## src/rtl/ghr_checkpoint_ctrl_if.sv

```systemverilog
// ghr_checkpoint_ctrl_if: prediction, resolution and status signals of the GHR checkpoint controller
interface ghr_checkpoint_ctrl_if #(
    parameter int GHR_LEN = 32,
    parameter int DEPTH   = 8,
    parameter int TAG_W   = $clog2(DEPTH)
);
    logic               i_pred_valid;
    logic               i_pred_taken;
    logic               o_pred_ready;
    logic [TAG_W-1:0]   o_pred_tag;
    logic [GHR_LEN-1:0] o_spec_ghr;
    logic [GHR_LEN-1:0] o_commit_ghr;
    logic               i_res_valid;
    logic [TAG_W-1:0]   i_res_tag;
    logic               i_res_outcome;
    logic               o_mispredict;
    logic               i_flush;
    logic [TAG_W:0]     o_count;
    logic               o_err;

    modport master (
        output i_pred_valid, i_pred_taken, i_res_valid, i_res_tag, i_res_outcome, i_flush,
        input  o_pred_ready, o_pred_tag, o_spec_ghr, o_commit_ghr, o_mispredict, o_count, o_err
    );

    modport slave (
        input  i_pred_valid, i_pred_taken, i_res_valid, i_res_tag, i_res_outcome, i_flush,
        output o_pred_ready, o_pred_tag, o_spec_ghr, o_commit_ghr, o_mispredict, o_count, o_err
    );
endinterface

```

## src/rtl/ghr_checkpoint_ctrl.sv

```systemverilog
// ghr_checkpoint_ctrl: speculative/committed GHR with an in-order checkpoint queue of predicted directions
module ghr_checkpoint_ctrl #(
    parameter int GHR_LEN = 32,
    parameter int DEPTH   = 8,
    parameter int TAG_W   = $clog2(DEPTH)
) (
    input  logic                 clk,
    input  logic                 rst,
    ghr_checkpoint_ctrl_if.slave bus
);
    logic [TAG_W-1:0]   r_head;
    logic [TAG_W-1:0]   r_tail;
    logic [TAG_W:0]     r_count;
    logic [DEPTH-1:0]   r_pred;
    logic [GHR_LEN-1:0] r_spec;
    logic [GHR_LEN-1:0] r_commit;
    logic               r_mis;
    logic               r_err;

    logic               w_ready;
    logic               w_push;
    logic               w_res_ok;
    logic               w_mis;
    logic               w_drop;
    logic [GHR_LEN-1:0] w_commit_nx;
    logic [TAG_W-1:0]   w_head_nx;

    // Ready depends only on occupancy; a resolve is accepted only for the oldest in-flight branch
    always_comb begin
        w_ready     = r_count != (TAG_W+1)'(DEPTH);
        w_push      = bus.i_pred_valid & w_ready;
        w_res_ok    = bus.i_res_valid & (r_count != '0) & (bus.i_res_tag == r_head);
        w_mis       = w_res_ok & (bus.i_res_outcome != r_pred[r_head]);
        w_drop      = bus.i_flush | w_mis;
        w_commit_nx = w_res_ok ? {r_commit[GHR_LEN-2:0], bus.i_res_outcome} : r_commit;
        w_head_nx   = w_res_ok ? r_head + TAG_W'(1) : r_head;
    end

    // Commit side always advances first; a flush or mispredict then rebuilds speculation from it
    always_ff @(posedge clk) begin
        if (rst) begin
            r_head   <= '0;
            r_tail   <= '0;
            r_count  <= '0;
            r_spec   <= '0;
            r_commit <= '0;
            r_mis    <= 1'b0;
            r_err    <= 1'b0;
        end else begin
            r_commit <= w_commit_nx;
            r_head   <= w_head_nx;
            r_mis    <= w_mis;
            r_err    <= r_err | (bus.i_res_valid & ~w_res_ok);
            if (w_drop) begin
                r_spec  <= w_commit_nx;
                r_tail  <= w_head_nx;
                r_count <= '0;
            end else begin
                if (w_push) begin
                    r_pred[r_tail] <= bus.i_pred_taken;
                    r_tail         <= r_tail + TAG_W'(1);
                    r_spec         <= {r_spec[GHR_LEN-2:0], bus.i_pred_taken};
                end
                r_count <= r_count + (TAG_W+1)'(w_push) - (TAG_W+1)'(w_res_ok);
            end
        end
    end

    assign bus.o_pred_ready = w_ready;
    assign bus.o_pred_tag   = r_tail;
    assign bus.o_spec_ghr   = r_spec;
    assign bus.o_commit_ghr = r_commit;
    assign bus.o_mispredict = r_mis;
    assign bus.o_count      = r_count;
    assign bus.o_err        = r_err;
endmodule

```

## src/flat_wrapper.sv

```systemverilog
// flat-port wrapper written by rule: the top's interface ports become plain ports
module ghr_checkpoint_ctrl_flat 
#(
    parameter int GHR_LEN = 32,
    parameter int DEPTH   = 8,
    parameter int TAG_W   = $clog2(DEPTH)
)
  (clk, rst, bus_i_pred_valid, bus_i_pred_taken, bus_i_res_valid, bus_i_res_tag, bus_i_res_outcome, bus_i_flush, bus_o_pred_ready, bus_o_pred_tag, bus_o_spec_ghr, bus_o_commit_ghr, bus_o_mispredict, bus_o_count, bus_o_err);
  ghr_checkpoint_ctrl_if #(.GHR_LEN(GHR_LEN), .DEPTH(DEPTH), .TAG_W(TAG_W)) bus_i ();
  input  logic clk;
  input  logic rst;
  input wire logic [$bits(bus_i.i_pred_valid)-1:0] bus_i_pred_valid;
  input wire logic [$bits(bus_i.i_pred_taken)-1:0] bus_i_pred_taken;
  input wire logic [$bits(bus_i.i_res_valid)-1:0] bus_i_res_valid;
  input wire logic [$bits(bus_i.i_res_tag)-1:0] bus_i_res_tag;
  input wire logic [$bits(bus_i.i_res_outcome)-1:0] bus_i_res_outcome;
  input wire logic [$bits(bus_i.i_flush)-1:0] bus_i_flush;
  output wire logic [$bits(bus_i.o_pred_ready)-1:0] bus_o_pred_ready;
  output wire logic [$bits(bus_i.o_pred_tag)-1:0] bus_o_pred_tag;
  output wire logic [$bits(bus_i.o_spec_ghr)-1:0] bus_o_spec_ghr;
  output wire logic [$bits(bus_i.o_commit_ghr)-1:0] bus_o_commit_ghr;
  output wire logic [$bits(bus_i.o_mispredict)-1:0] bus_o_mispredict;
  output wire logic [$bits(bus_i.o_count)-1:0] bus_o_count;
  output wire logic [$bits(bus_i.o_err)-1:0] bus_o_err;
  assign bus_i.i_pred_valid = bus_i_pred_valid;
  assign bus_i.i_pred_taken = bus_i_pred_taken;
  assign bus_i.i_res_valid = bus_i_res_valid;
  assign bus_i.i_res_tag = bus_i_res_tag;
  assign bus_i.i_res_outcome = bus_i_res_outcome;
  assign bus_i.i_flush = bus_i_flush;
  assign bus_o_pred_ready = bus_i.o_pred_ready;
  assign bus_o_pred_tag = bus_i.o_pred_tag;
  assign bus_o_spec_ghr = bus_i.o_spec_ghr;
  assign bus_o_commit_ghr = bus_i.o_commit_ghr;
  assign bus_o_mispredict = bus_i.o_mispredict;
  assign bus_o_count = bus_i.o_count;
  assign bus_o_err = bus_i.o_err;
  ghr_checkpoint_ctrl #(.GHR_LEN(GHR_LEN), .DEPTH(DEPTH), .TAG_W(TAG_W)) u_core (.clk(clk), .rst(rst), .bus(bus_i));
endmodule
```

## config.mk

```make
export PLATFORM = ihp-sg13g2
export DESIGN_NAME = ghr_checkpoint_ctrl_flat
export DESIGN_NICKNAME = d
export VERILOG_FILES = /design/src/rtl/ghr_checkpoint_ctrl_if.sv /design/src/rtl/ghr_checkpoint_ctrl.sv /design/src/flat_wrapper.sv
export SDC_FILE = /design/constraint.sdc
export NUM_CORES = 1
export LEC_CHECK = 0
export ABC_AREA = 1
export CORE_ASPECT_RATIO = 0.9
export CORE_MARGIN = 25
export CORE_UTILIZATION = 40
export CTS_CLUSTER_DIAMETER = 200
export DETAILED_ROUTE_END_ITERATION = 8
export DONT_BUFFER_PORTS = 1
export PLACE_DENSITY = 0.69
export SYNTH_ARGS = -nofsm -noshare
export SYNTH_HDL_FRONTEND = slang
export SYNTH_SLANG_ARGS = --single-unit
```

## constraint.sdc

```tcl
create_clock -name clk -period 1.25 [get_ports clk]
set_input_delay 0.0625 -clock clk [delete_from_list [all_inputs] [get_ports clk]]
set_output_delay 0.0625 -clock clk [all_outputs]
set_load 0.005 [all_outputs]
```

======== Word-level counts from Yosys, hierarchy flattened ========
Cells that the tools add are included.
word-level totals
  register bits after elaboration ......... 84
  logic and storage cells ................. 44
  output and inout port bits .............. 74
operators by class
  multiplexer cells ....................... 11
  reductions and logical operators ........ 5
  $add $sub $neg .......................... 4
  eq/ne operators ......................... 3
  bitwise logic cells ..................... 10
  order comparisons ....................... 3
operators by type and width
  cell                   count
  $mux W32               3
  $mux W3                3
  $bwmux W8              1
  $lt A3 B4 Y1 const B   2
  $add A3 B1 Y3 const B  2
  $and A1 B1 Y1          5
  $add A4 B1 Y4          1
  $ne A4 B4 Y1 const B   1
  $reduce_bool A4 Y1     1
  $sub A4 B1 Y4          1
  $bmux W1 S3            1
  $demux W1 S3           1
  $eq A3 B3 Y1           1
  $ge A3 B1 Y1 const B   1
  $not A1 Y1             3
  $reduce_and A3 Y1      1
  $mux W1                2
  $or A1 B1 Y1           2
  $reduce_bool A2 Y1     1
  $reduce_or A2 Y1       1
  $logic_and A1 B1 Y1    1
  $ne A1 B1 Y1           1

======== Longest topological paths before layout ========
Gate-level depths: netlist of run 1.
  word-level depth ........................ 7
  mapped depth ............................ 13
  gate-level depth less buffers ........... 13

======== Worst setup path after synthesis of run 1 ========
Ideal clock, no wire load.
  path type ............................... reg2reg
  start ................................... register u_core.r_head[0]
  end ..................................... register u_core.r_tail[1] (netlist: u_core.bus.o_pred_tag[1])
  library setup time ...................... 121 ps
  stages on the path, launching flop included .. 13
  path slack .............................. -6 ps
  data arrival time ....................... 1136 ps
  data required time ...................... 1129 ps
  clock period less this slack ............ 1256 ps
  cells stage by stage .................... dfrbpq_1 xnor2_1 nand3_1 nor2_1 nand2_2 inv_4 nand3_1 nand2_1 buf_8 inv_2 o21ai_1 nor2_1 nor2_1
on the way
  longest elaborated chain between the ends .. 6
  elaborated cells between the ends (all ways) .. 11
ends and longest elaborated chain
  item                                                  RTL line                   RTL
  from (decl)                                           ghr_checkpoint_ctrl.sv:11  logic [TAG_W-1:0] r_head;
  from (signal assigned)                                ghr_checkpoint_ctrl.sv:51  r_head <= w_head_nx;
  $bmux W1 S3                                           ghr_checkpoint_ctrl.sv:33  w_mis = w_res_ok & (bus.i_res_outcome != r_pred[r_head]);
  $mux W1 (not written as such)                         ghr_checkpoint_ctrl.sv:33
  $ne A1 B1 Y1                                          ghr_checkpoint_ctrl.sv:33
  $and A1 B1 Y1                                         ghr_checkpoint_ctrl.sv:33
  $or A1 B1 Y1                                          ghr_checkpoint_ctrl.sv:34  w_drop = bus.i_flush | w_mis;
  $mux W3 / $reduce_bool A2 Y1 (equally long branches)  -
  to (signal assigned)                                  ghr_checkpoint_ctrl.sv:56  r_tail <= w_head_nx;
  to (signal assigned)                                  ghr_checkpoint_ctrl.sv:61  r_tail <= r_tail + TAG_W'(1);
  to (decl)                                             ghr_checkpoint_ctrl.sv:12  logic [TAG_W-1:0] r_tail;
Parallel ways exist; a longest one is shown, timed or not. The select of a mux whose other input is x is not followed.
A chain may end at the register's enable or synchronous reset.

======== Worst setup path in the final report of run 1 ========
  start ................................... register u_core.r_head[0]
  end ..................................... register u_core.r_spec[19] (netlist: u_core.bus.o_spec_ghr[19])
on the way
  longest elaborated chain between the ends .. 6
  elaborated cells between the ends (all ways) .. 10
ends and longest elaborated chain
  item                                                   RTL line                   RTL
  $bmux W1 S3                                            ghr_checkpoint_ctrl.sv:33
  $mux W1 (not written as such)                          ghr_checkpoint_ctrl.sv:33
  $ne A1 B1 Y1                                           ghr_checkpoint_ctrl.sv:33
  $and A1 B1 Y1                                          ghr_checkpoint_ctrl.sv:33
  $or A1 B1 Y1                                           ghr_checkpoint_ctrl.sv:34
  $mux W32 / $reduce_bool A2 Y1 (equally long branches)  -
  to (signal assigned)                                   ghr_checkpoint_ctrl.sv:55  r_spec <= w_commit_nx;
  to (signal assigned)                                   ghr_checkpoint_ctrl.sv:62  r_spec <= {r_spec[GHR_LEN-2:0], bus.i_pred_taken};
  to (decl)                                              ghr_checkpoint_ctrl.sv:15  logic [GHR_LEN-1:0] r_spec;
Parallel ways exist; a longest one is shown, timed or not. The select of a mux whose other input is x is not followed.

==> results of run 1 <==
## final cells by class
class                   count  share of cell area (%)
clock buffers              17                   7.204
inverters                  59                   3.332
repair buffers            105                   13.90
tie cells                  84                   5.861
multi-input cells         317                   29.46
flip-flops and latches     84                   39.61
clock inverters            12                  0.6279
## power breakdown
part           switching, mW  internal, mW
sequential            0.0672          3.78
combinational          0.229         0.197
clock                  0.887          1.94
total                   1.18          5.92
## sequential cells by signal, summed over array words and instances, names as in the netlist
| name | count |
|---|---|
| u_core.bus.o_commit_ghr | 32 |
| u_core.bus.o_spec_ghr | 32 |
| u_core.r_pred | 8 |
| u_core.bus.o_count | 4 |
| u_core.bus.o_pred_tag | 3 |
| u_core.r_head | 3 |
| u_core.bus.o_err | 1 |
| u_core.bus.o_mispredict | 1 |
## worst max-delay path, stage by stage, from the launching register on
cell	delay (ps)
dfrbpq_2	200
xnor2_1	90
nand3_1	90
nor2_1	100
nand2_2	120
inv_4	40
nand3_1	140
buf_1	120
nand2_2	70
buf_4	130
buf_8	80
o21ai_1	60
a21oi_1	80
## layer usage
layer / global-route usage [%] / up-vias
Metal2: 16.14 / 1695
Metal5: 0 / -
Metal1: - / 1941
Metal3: 10.50 / 72
Metal4: 0.2106 / 0
## final timing paths
kind	startpoint	end	slack (ps)	cells after the start
worst max-delay path	u_core.r_head[0]	u_core.bus.o_spec_ghr[19]	-190	12
worst min-delay path	bus_i_pred_taken	u_core.r_pred[4]	-130	2
worst max register to register	u_core.r_head[0]	u_core.bus.o_spec_ghr[19]	-190	12
worst min register to register	u_core.bus.o_err	u_core.bus.o_err	300	2
## Yosys cell counts
cell | count | area share [%]
buf_4 | 2 | 0.39
a22oi_1 | 20 | 2.9
nand2b_1 | 8 | 0.96
nand2_1 | 68 | 6.5
buf_1 | 14 | 1.3
nand4_1 | 1 | 0.14
inv_4 | 1 | 0.14
and3_1 | 1 | 0.17
inv_2 | 1 | 0.096
and2_1 | 1 | 0.12
o21ai_1 | 27 | 3.3
xnor2_1 | 8 | 1.5
nand3_1 | 32 | 3.9
tiehi | 1 | 0.096
a21oi_1 | 49 | 5.9
nand2_2 | 1 | 0.14
dfrbpq_1 | 84 | 55
buf_2 | 8 | 0.96
inv_1 | 57 | 4.1
buf_8 | 2 | 0.63
nor4_1 | 1 | 0.14
nor2_1 | 61 | 5.9
nor2_2 | 1 | 0.14
mux2_1 | 11 | 2.6
nor2b_1 | 22 | 2.6
nor3_1 | 4 | 0.48
nand3b_1 | 1 | 0.17
## cell families after synthesis
kind of cell / share of synthesized area, %
XOR/XNOR: 1.541
flip-flops: 54.60
AND/OR/NAND/NOR: 21.40
multiplexers: 2.648
buffers and inverters: 7.680
AO/OA/AOI/OAI: 12.03
other: 0.09630
## what timing repair did
item	CTS	global route
hold endpoints to repair	54	9
setup buffers	9	14
setup endpoints to repair	58	81
gates cloned	0	0
gates resized for setup	35	81
pin swaps	11	36
==> summary.md, run 1 <==
| Metric | Value |
|---|---|
| Status | `finished, violations left` |
| Failing checks | `negative hold slack, max-fanout violations, negative setup slack` |
| # IOs | `84` |
| GR Util All Layers | `6.557%` |
| Routed vias/inst | `5.469` |
| Wl on Metal2 | `between 9000 and 10,000 µm` |
| Reg clk slew, reported paths | `about 30 ps` |
| Full die area | `35,090 µm²` |
| WL final | `17,440 µm` |
| Setup violations, final | `49` |
| Total Nets Final | `678` |
| IO buf count | `0` |
| Most frequent cells in the layout | `tiehi (84), dfrbpq_1 (81), inv_1 (67), buf_1 (60), nand2_1 (52)` |
| Die extent in x | `194.7 µm` |
| TAP cells | `0` |
| Dpl ws | `-166.2 ps` |
| Max-fanout violation count | `1` |
| CP Launch Type | `register` |
| Layout cell share with drive strength beyond 1 | `17.85%` |
| Finished Layout Cells | `678` |
| Area of the multi-input gates | `3065 µm²` |
| Metal4 WL | `370 µm` |
| Min Tclk post-route | `roughly 1400 ps` |
| FILL cells | `996` |
| Design area | `10,400 µm²` |
| Max Used Layer | `Metal4` |
| Antenna cells | `0` |
| Die Ht | `about 180 µm` |
| Placement Cell Area | `roughly 8700 µm²` |
| Detailed Route Iter0 Violations | `~160` |
| Netlist cell types | `27` |
| Req. time, crit path | `roughly 1400 ps` |
| WL/cell | `25.72 µm` |
| Wire length on Metal3 | `7714 µm` |
| Warnings, synthesis | `1` |
| # DRC | `0` |
| Worst hold slack | `-125.7 ps` |
| Slew of the pin with the lowest slew margin | `about 240 ps` |
| Max Clk Rate | `693.9 MHz` |
| Vias in the first global route | `3,682` |
| Clock latency on the worst-skew pair | `290 ps` |
| Via Count | `3,708` |
| Commonest non-fill, non-tap cell in the layout | `tiehi` |
| Global route total overflow | `0` |
| Final-report hold violation count | `9` |
| Max-cap violation count | `0` |
| Pwr dens | `682.9 nW/µm²` |
| Clock buffer depth | `2` |
| Worst EP arrival | `1600 ps` |
| Hpwl dp | `around 13,000 µm` |
| Count of final max-slew check failures | `0` |
| Total core area | `roughly 19,000 µm²` |
| First-pass DRT Iterations | `4` |
| CP max FO | `8` |
| Initial Util | `40.73%` |
| Flops & latches, synth | `84` |
| Cells after Synth | `487` |
| Antenna violations before repair | `0` |
| Seq/Total Area, Yosys | `around 55%` |
| Hold buffers post-CTS | `3` |
| Synthesized area | `7537 µm²` |
| Final ANT Viol Nets | `0` |
| Core Util, Final | `56.21%` |
| Setup TNS | `-6118 ps` |
| CTS buffer count | `17` |
| RSZ-0062 raised after global routing | `true` |
| Routability cong. | `0.5226` |
| CTS HTree Levels | `4` |
| Setup WS post-layout | `-191.1 ps` |
| Crit Path Class | `reg -> reg` |
| Slew Limit Headroom | `about nine tenths` |
| Area grow syn2layout | `38.01%` |
| HP Class | `in -> reg` |
| CTS tree | `built` |
| Syn_area_per_cell | `15.48 µm²` |
| Total clock sinks | `84` |
| Period utilisation layout | `115.3%` |
| Crit path capture type | `register` |
| Largest net degree at the start of global routing | `32` |
| Pwr Total | `slightly above 7 mW` |
| CTS Root Buffer Type | `buf_8` |
| FF+latch area | `4121 µm²` |
| Placed Cells | `about 630` |
| Post-Route Skew | `5.830 ps` |
| Leakage | `579.0 nW` |
| Peak supply drop | `around 17 mV` |
| First-pass GRT wire length | `~26,000 µm` |
| # rows | `34` |
Power figures use the tool's default switching activity.
==> run 2: changes to the inputs <==
PLACE_DENSITY = not set   (was 0.69)
SETUP_SLACK_MARGIN = 0.1   (was not set)
==> summary.md, run 2 (synthesis results as in run 1) <==
| Metric | Value |
|---|---|
| CTS tree | `built` |
| CTS Root Buffer Type | `buf_8` |
| IO buf count | `0 (unchanged)` |
| Die extent in x | `194.7 µm (unchanged)` |
| Largest net degree at the start of global routing | `33 (+3.1%)` |
| Hold path startpoint | `rst` |
| CP max FO | `8 (unchanged)` |
| Detailed Route Iter0 Violations | `195 (+23%)` |
| Via Count | `3,561 (-4.0%)` |
| First-pass DRT Iterations | `4 (unchanged)` |
| Total clock sinks | `84 (unchanged)` |
| Full die area | `35,090 µm² (unchanged)` |
| Crit path capture type | `register` |
| Slowest CP cell | `dfrbpq_2` |
| Worst hold slack | `-166.3 ps (-40.55 ps)` |
| Max Clk Rate | `694.4 MHz (about the same)` |
| FILL cells | `1,041 (+4.5%)` |
| Peak supply drop | `12.17 mV (-28%)` |
| Clock latency on the worst-skew pair | `290 ps (about the same)` |
| Global route total overflow | `0 (unchanged)` |
| Antenna violations before repair | `0 (unchanged)` |
| Req. time, crit path | `1420 ps (about the same)` |
| Total core area | `18,510 µm² (unchanged)` |
| CP Cell Sequence | `inv_4, nand2_2, nand3_1, nand3_1, nand2_1, nand2_2, nand3_1, nand3_1, buf_2, nor2_2, buf_8, nand3_1, nand2_1, nand2_1` |
| Pwr dens | `711.9 nW/µm² (+4.2%)` |
| Commonest non-fill, non-tap cell in the layout | `tiehi` |
| Failing checks | `negative hold slack, max-fanout violations, negative setup slack` |
| Slew Limit Headroom | `91.94% (+1.4 points)` |
| Total Nets Final | `666 (-1.8%)` |
| Layout cell share with drive strength beyond 1 | `12.16% (-5.7 points)` |
| Crit Path Class | `reg -> reg` |
| WL/cell | `25.53 µm (-0.73%)` |
| Reg clk slew, reported paths | `30 ps (about the same)` |
| Leakage | `596.1 nW (+2.9%)` |
| Routed vias/inst | `5.347 (-2.2%)` |
| Most frequent cells in the layout | `tiehi (84), dfrbpq_1 (81), inv_1 (67), nand2_1 (64), buf_1 (54)` |
| First-pass GRT wire length | `25,880 µm (-1.5%)` |
| # IOs | `84 (unchanged)` |
| Hold buffers post-CTS | `3 (unchanged)` |
| Post-Route Skew | `4.257 ps (-1.572 ps)` |
| # rows | `34 (unchanged)` |
| RSZ-0062 raised after global routing | `true` |
| Setup WS post-layout | `-190.0 ps (+1.042 ps)` |
| # DRC | `0 (unchanged)` |
| Routability cong. | `0.5011 (-4.1%)` |
| Status | `finished, violations left` |
| GR Util All Layers | `6.497% (-0.060 points)` |
| Core Util, Final | `53.77% (-2.4 points)` |
| Most common cell on crit path | `nand3_1` |
| Max-fanout violation count | `1 (unchanged)` |
| Max-cap violation count | `0 (unchanged)` |
| Slowest stage delay, CP | `230 ps (+30 ps)` |
| Area of the multi-input gates | `2923 µm² (-4.6%)` |
| Slew of the pin with the lowest slew margin | `202.2 ps (-34.16 ps)` |
| Period utilisation layout | `115.2% (about the same)` |
| FF+latch area | `4121 µm² (unchanged)` |
| Worst EP arrival | `1610 ps (about the same)` |
| WL final | `17,000 µm (-2.5%)` |
| TAP cells | `0 (unchanged)` |
| CP Launch Type | `register` |
| Final ANT Viol Nets | `0 (unchanged)` |
| HP Class | `in -> reg` |
| Setup violations, final | `51 (+4.1%)` |
| CTS HTree Levels | `4 (unchanged)` |
| Critical R2R Launch | `u_core.r_head[2]` |
| Crit path from | `u_core.r_head[2]` |
| Final-report hold violation count | `44 (+35)` |
| Initial Util | `40.73% (unchanged)` |
| CTS buffer count | `17 (unchanged)` |
| Vias in the first global route | `3,653 (-0.79%)` |
| Clock buffer depth | `2 (unchanged)` |
| Area grow syn2layout | `32.04%` |
| Min Tclk post-route | `1440 ps (-1.042 ps)` |
| Die Ht | `180.2 µm (unchanged)` |
| Count of final max-slew check failures | `0 (unchanged)` |
| Hpwl dp | `13,210 µm (+1.3%)` |
| Antenna cells | `0 (unchanged)` |
## run 2: routing by layer
| layer | GRT usage, % | wire (µm) | share of wire, % | vias up |
|---|---|---|---|---|
| Metal4 | 0 | 337 | 2.0 | 0 |
| Metal1 | - | - | - | 1919 |
| Metal3 | 10.70 | 7655 | 45 | 60 |
| Metal5 | 0 | 0 | 0 | - |
| Metal2 | 15.82 | 9010 | 53 | 1582 |
## run 2: stage by stage
step	area, µm²	TNS [ps]	worst slack [ps]	std cells	total power, mW
3_3_place_gp	8649	-2721	-151.7	621	4.199
3_5_place_dp	8649	-9120	-248.5	621	4.214
6_report	9952	-5831	-190.0	666	7.085
5_1_grt	9952	-16200	-314.8	666	7.299
2_1_floorplan	8199	0	12.20	570	4.099
4_1_cts	9607	-4700	-125.1	660	7.086
## run 2: worst paths after layout
| path | end | slack (ps) | depth (start not counted) |
|---|---|---|---|
| worst max-delay path | u_core.r_pred[0] | -190 | 14 |
| worst min-delay path | u_core.bus.o_commit_ghr[5] | -170 | 1 |
| worst max register to register | u_core.r_pred[0] | -190 | 14 |
| worst min register to register | u_core.r_pred[7] | 290 | 2 |
## run 2: layout make-up
cell class                      count  area share [%]
Clock buffer                       17           7.530
Clock inverter                     12          0.6563
Inverter                           59           3.482
Multi-Input combinational cell    317           29.37
Sequential cell                    84           41.40
Tie cell                           84           6.126
Timing Repair Buffer               93           11.43
## run 2: timing repair
item                                    CTS  global route
setup buffers                             7             5
hold endpoints to repair                 54            42
pin swaps                                 8            11
endpoints found under the setup margin   82            84
resized for setup                        14            41
## run 2: power by group
group	total [mW]	switching (mW)	internal, mW
logic	0.407	0.217	0.190
registers	3.85	0.0670	3.78
clock network	2.83	0.889	1.94
total	7.08	1.17	5.91
## run 2: critical path, delay by kind of cell (launching register included)
family / cells / cell delay, ps
flip-flops: 1 / 230
buffers and inverters: 3 / 260
AND/OR/NAND/NOR: 11 / 810
==> run 3: changes to the inputs <==
CELL_PAD_IN_SITES_DETAIL_PLACEMENT = 0   (was not set)
CELL_PAD_IN_SITES_GLOBAL_PLACEMENT = 1   (was not set)
PLACE_DENSITY_LB_ADDON = 0.1   (was not set)
REMOVE_ABC_BUFFERS = 1   (was not set)
==> summary.md, run 3 (synthesis results as in run 1) <==
| Metric | Value |
|---|---|
| Count of final max-slew check failures | `0 (unchanged)` |
| Routed vias/inst | `5.184 (-3.0%)` |
| Crit Path Class | `reg -> reg` |
| Clock latency on the worst-skew pair | `300 ps (about the same)` |
| Routability cong. | `0.4971 (-0.80%)` |
| Switching part of the total | `16.80% (+0.24 points)` |
| CTS buffer count | `17 (unchanged)` |
| P_int | `5.928 mW (+0.27%)` |
| Design area | `10,720 µm² (+7.7%)` |
| Crit path from | `u_core.r_head[0]` |
| Comb pwr share | `6.0% (+0.3 points)` |
| Setup WS post-layout | `-93.33 ps (+96.71 ps)` |
| Net Sw Power | `1.197 mW (+2.1%)` |
| Min Tclk post-route | `1343 ps (-96.71 ps)` |
| CP max FO | `4 (-4)` |
| Most frequent cells in the layout | `tiehi (84), dfrbpq_1 (81), inv_1 (66), buf_1 (57), nand2_1 (47)` |
| Period utilisation layout | `107.5% (-7.7 points)` |
| Wl on Metal2 | `8911 µm (-1.1%)` |
| Antenna violations before repair | `0 (unchanged)` |
| Reg clk slew, reported paths | `30 ps (about the same)` |
| GR Util All Layers | `6.296% (-0.20 points)` |
| Max-cap violation count | `0 (unchanged)` |
| Part of the power in registers | `54.0% (-0.3 points)` |
| Area grow syn2layout | `42.27%` |
| Die extent in x | `194.7 µm (unchanged)` |
| Slowest stage delay, CP | `200 ps (-30 ps)` |
| Final ANT Viol Nets | `0 (unchanged)` |
| Max Used Layer | `Metal4` |
| Critical R2R Launch | `u_core.r_head[0]` |
| HP Class | `in -> reg` |
| R2R setup slack | `-90 ps (+100 ps)` |
| CP Launch Type | `register` |
| Antenna cells | `0 (unchanged)` |
| Largest net degree at the start of global routing | `33 (unchanged)` |
| Core Util, Final | `57.94% (+4.2 points)` |
| CP Cell Sequence | `xnor2_1, nand3_1, nor2_1, nand2_2, inv_4, nand3_1, buf_1, nand2_2, buf_2, buf_1, o21ai_1, a21oi_1` |
| Via Count | `3,546 (-0.42%)` |
| Leakage | `560.8 nW (-5.9%)` |
| CTS HTree Levels | `4 (unchanged)` |
| Slew of the pin with the lowest slew margin | `197.0 ps (-5.224 ps)` |
| Status | `finished, violations left` |
| Post-Route Skew | `10.26 ps (+6.006 ps)` |
| Placement Cell Area | `8724 µm² (+0.86%)` |
| Initial Util | `40.73% (unchanged)` |
| Hold path startpoint | `bus_i_flush` |
| WL/cell | `24.17 µm (-5.3%)` |
| Pwr Total | `7.125 mW (+0.57%)` |
| Setup TNS | `-1842 ps (+3989 ps)` |
| Req. time, crit path | `1420 ps (about the same)` |
| Max-fanout violation count | `3 (+2)` |
| Max Clk Rate | `744.4 MHz (+7.2%)` |
| Pwr dens | `664.5 nW/µm² (-6.7%)` |
| # DRC | `0 (unchanged)` |
| Final-report hold violation count | `0 (-100%)` |
| Total Nets Final | `684 (+2.7%)` |
| First-pass GRT wire length | `25,050 µm (-3.2%)` |
| Total core area | `18,510 µm² (unchanged)` |
| Detailed Route Iter0 Violations | `175 (-10%)` |
| Die Ht | `180.2 µm (unchanged)` |
| Setup violations, final | `39 (-24%)` |
| Metal4 WL | `145 µm (-57%)` |
| RSZ-0062 raised after global routing | `true` |
| Vias in the first global route | `3,694 (+1.1%)` |
| Finished Layout Cells | `684 (+2.7%)` |
| Full die area | `35,090 µm² (unchanged)` |
| Clock group share of total power | `40.1% (about the same)` |
| Layout cell share with drive strength beyond 1 | `20.61% (+8.5 points)` |
| CTS tree | `built` |
| Failing checks | `max-fanout violations, negative setup slack` |
| Crit path capture type | `register` |
| First-pass DRT Iterations | `4 (unchanged)` |
| # rows | `34 (unchanged)` |
| Clock buffer depth | `2 (unchanged)` |
| CTS Root Buffer Type | `buf_8` |
| WL final | `16,530 µm (-2.8%)` |
| Total clock sinks | `84 (unchanged)` |
| Slew Limit Headroom | `92.14% (+0.21 points)` |
| Peak supply drop | `9.168 mV (-25%)` |
| Commonest non-fill, non-tap cell in the layout | `tiehi` |
| TAP cells | `0 (unchanged)` |
| Placed Cells | `628 (+1.1%)` |
| Wire length on Metal3 | `7476 µm (-2.3%)` |
| Global route total overflow | `0 (unchanged)` |
| Hpwl dp | `12,520 µm (-5.3%)` |
| IO buf count | `0 (unchanged)` |
| Worst EP arrival | `1510 ps (-100 ps)` |
| # IOs | `84 (unchanged)` |
| Slowest CP cell | `dfrbpq_2` |
==> run 3: changes by cell type in the layout (fill, tap and decap cells not counted), sizes merged <==
| cell | delta |
|---|---|
| buf | +17 |
| dlygate4sd3 | +1 |
==> run 3: metrics by stage <==
stage          setup WS [ps]  hold slack [ps]
6_report              -93.33            45.59
5_1_grt               -219.4            42.69
4_1_cts               -49.62           -183.3
3_5_place_dp          -194.1            137.8
3_3_place_gp          -97.74            136.6
2_1_floorplan         -876.2            115.2
==> run 3: timing repair <==
action / 4_1_cts / 5_1_grt
hold buffers: 1 / 4
pin swaps: 23 / 30
endpoints found under the hold margin: 53 / 53
setup buffers: 11 / 11
endpoints found under the setup margin: 79 / 82
resized for setup: 84 / 55
==> run 3: power groups by stage <==
| stage | logic [mW] | clock network (mW) | registers (mW) |
|---|---|---|---|
| 2_1_floorplan | 0.219 | 0 | 3.85 |
| 3_3_place_gp | 0.333 | 0 | 3.88 |
| 3_5_place_dp | 0.337 | 0 | 3.88 |
| 4_1_cts | 0.375 | 2.94 | 3.85 |
| 5_1_grt | 0.476 | 3.04 | 3.86 |
| 6_report | 0.425 | 2.86 | 3.84 |
==> run 3: area by class of cell <==
class                   count  area (µm²)
inverters                  59       341.1
repair buffers            111        1740
clock inverters            12       65.32
clock buffers              17       749.3
tie cells                  84       609.6
fillers                  1015        7784
multi-input cells         317        3097
flip-flops and latches     84        4121
==> run 3: final timing paths <==
| kind | end | cells past startpoint |
|---|---|---|
| setup / recovery | u_core.bus.o_spec_ghr[14] | 12 |
| hold / removal | u_core.bus.o_pred_tag[1] | 5 |
| setup reg to reg | u_core.bus.o_spec_ghr[14] | 12 |
| hold reg to reg | u_core.bus.o_err | 2 |
==> run 3: worst max-delay path: cells and delay by family (launching register included) <==
kind | cells | cell delay (ps)
AO/OA/AOI/OAI | 2 | 140
buffers and inverters | 4 | 360
XOR/XNOR | 1 | 90
AND/OR/NAND/NOR | 5 | 430
flip-flops | 1 | 200
==> run 3: per-layer routing <==
metal | vias up | track usage [%]
Metal5 | - | 0
Metal4 | 0 | 0
Metal3 | 33 | 10.54
Metal2 | 1555 | 15.11
Metal1 | 1958 | -
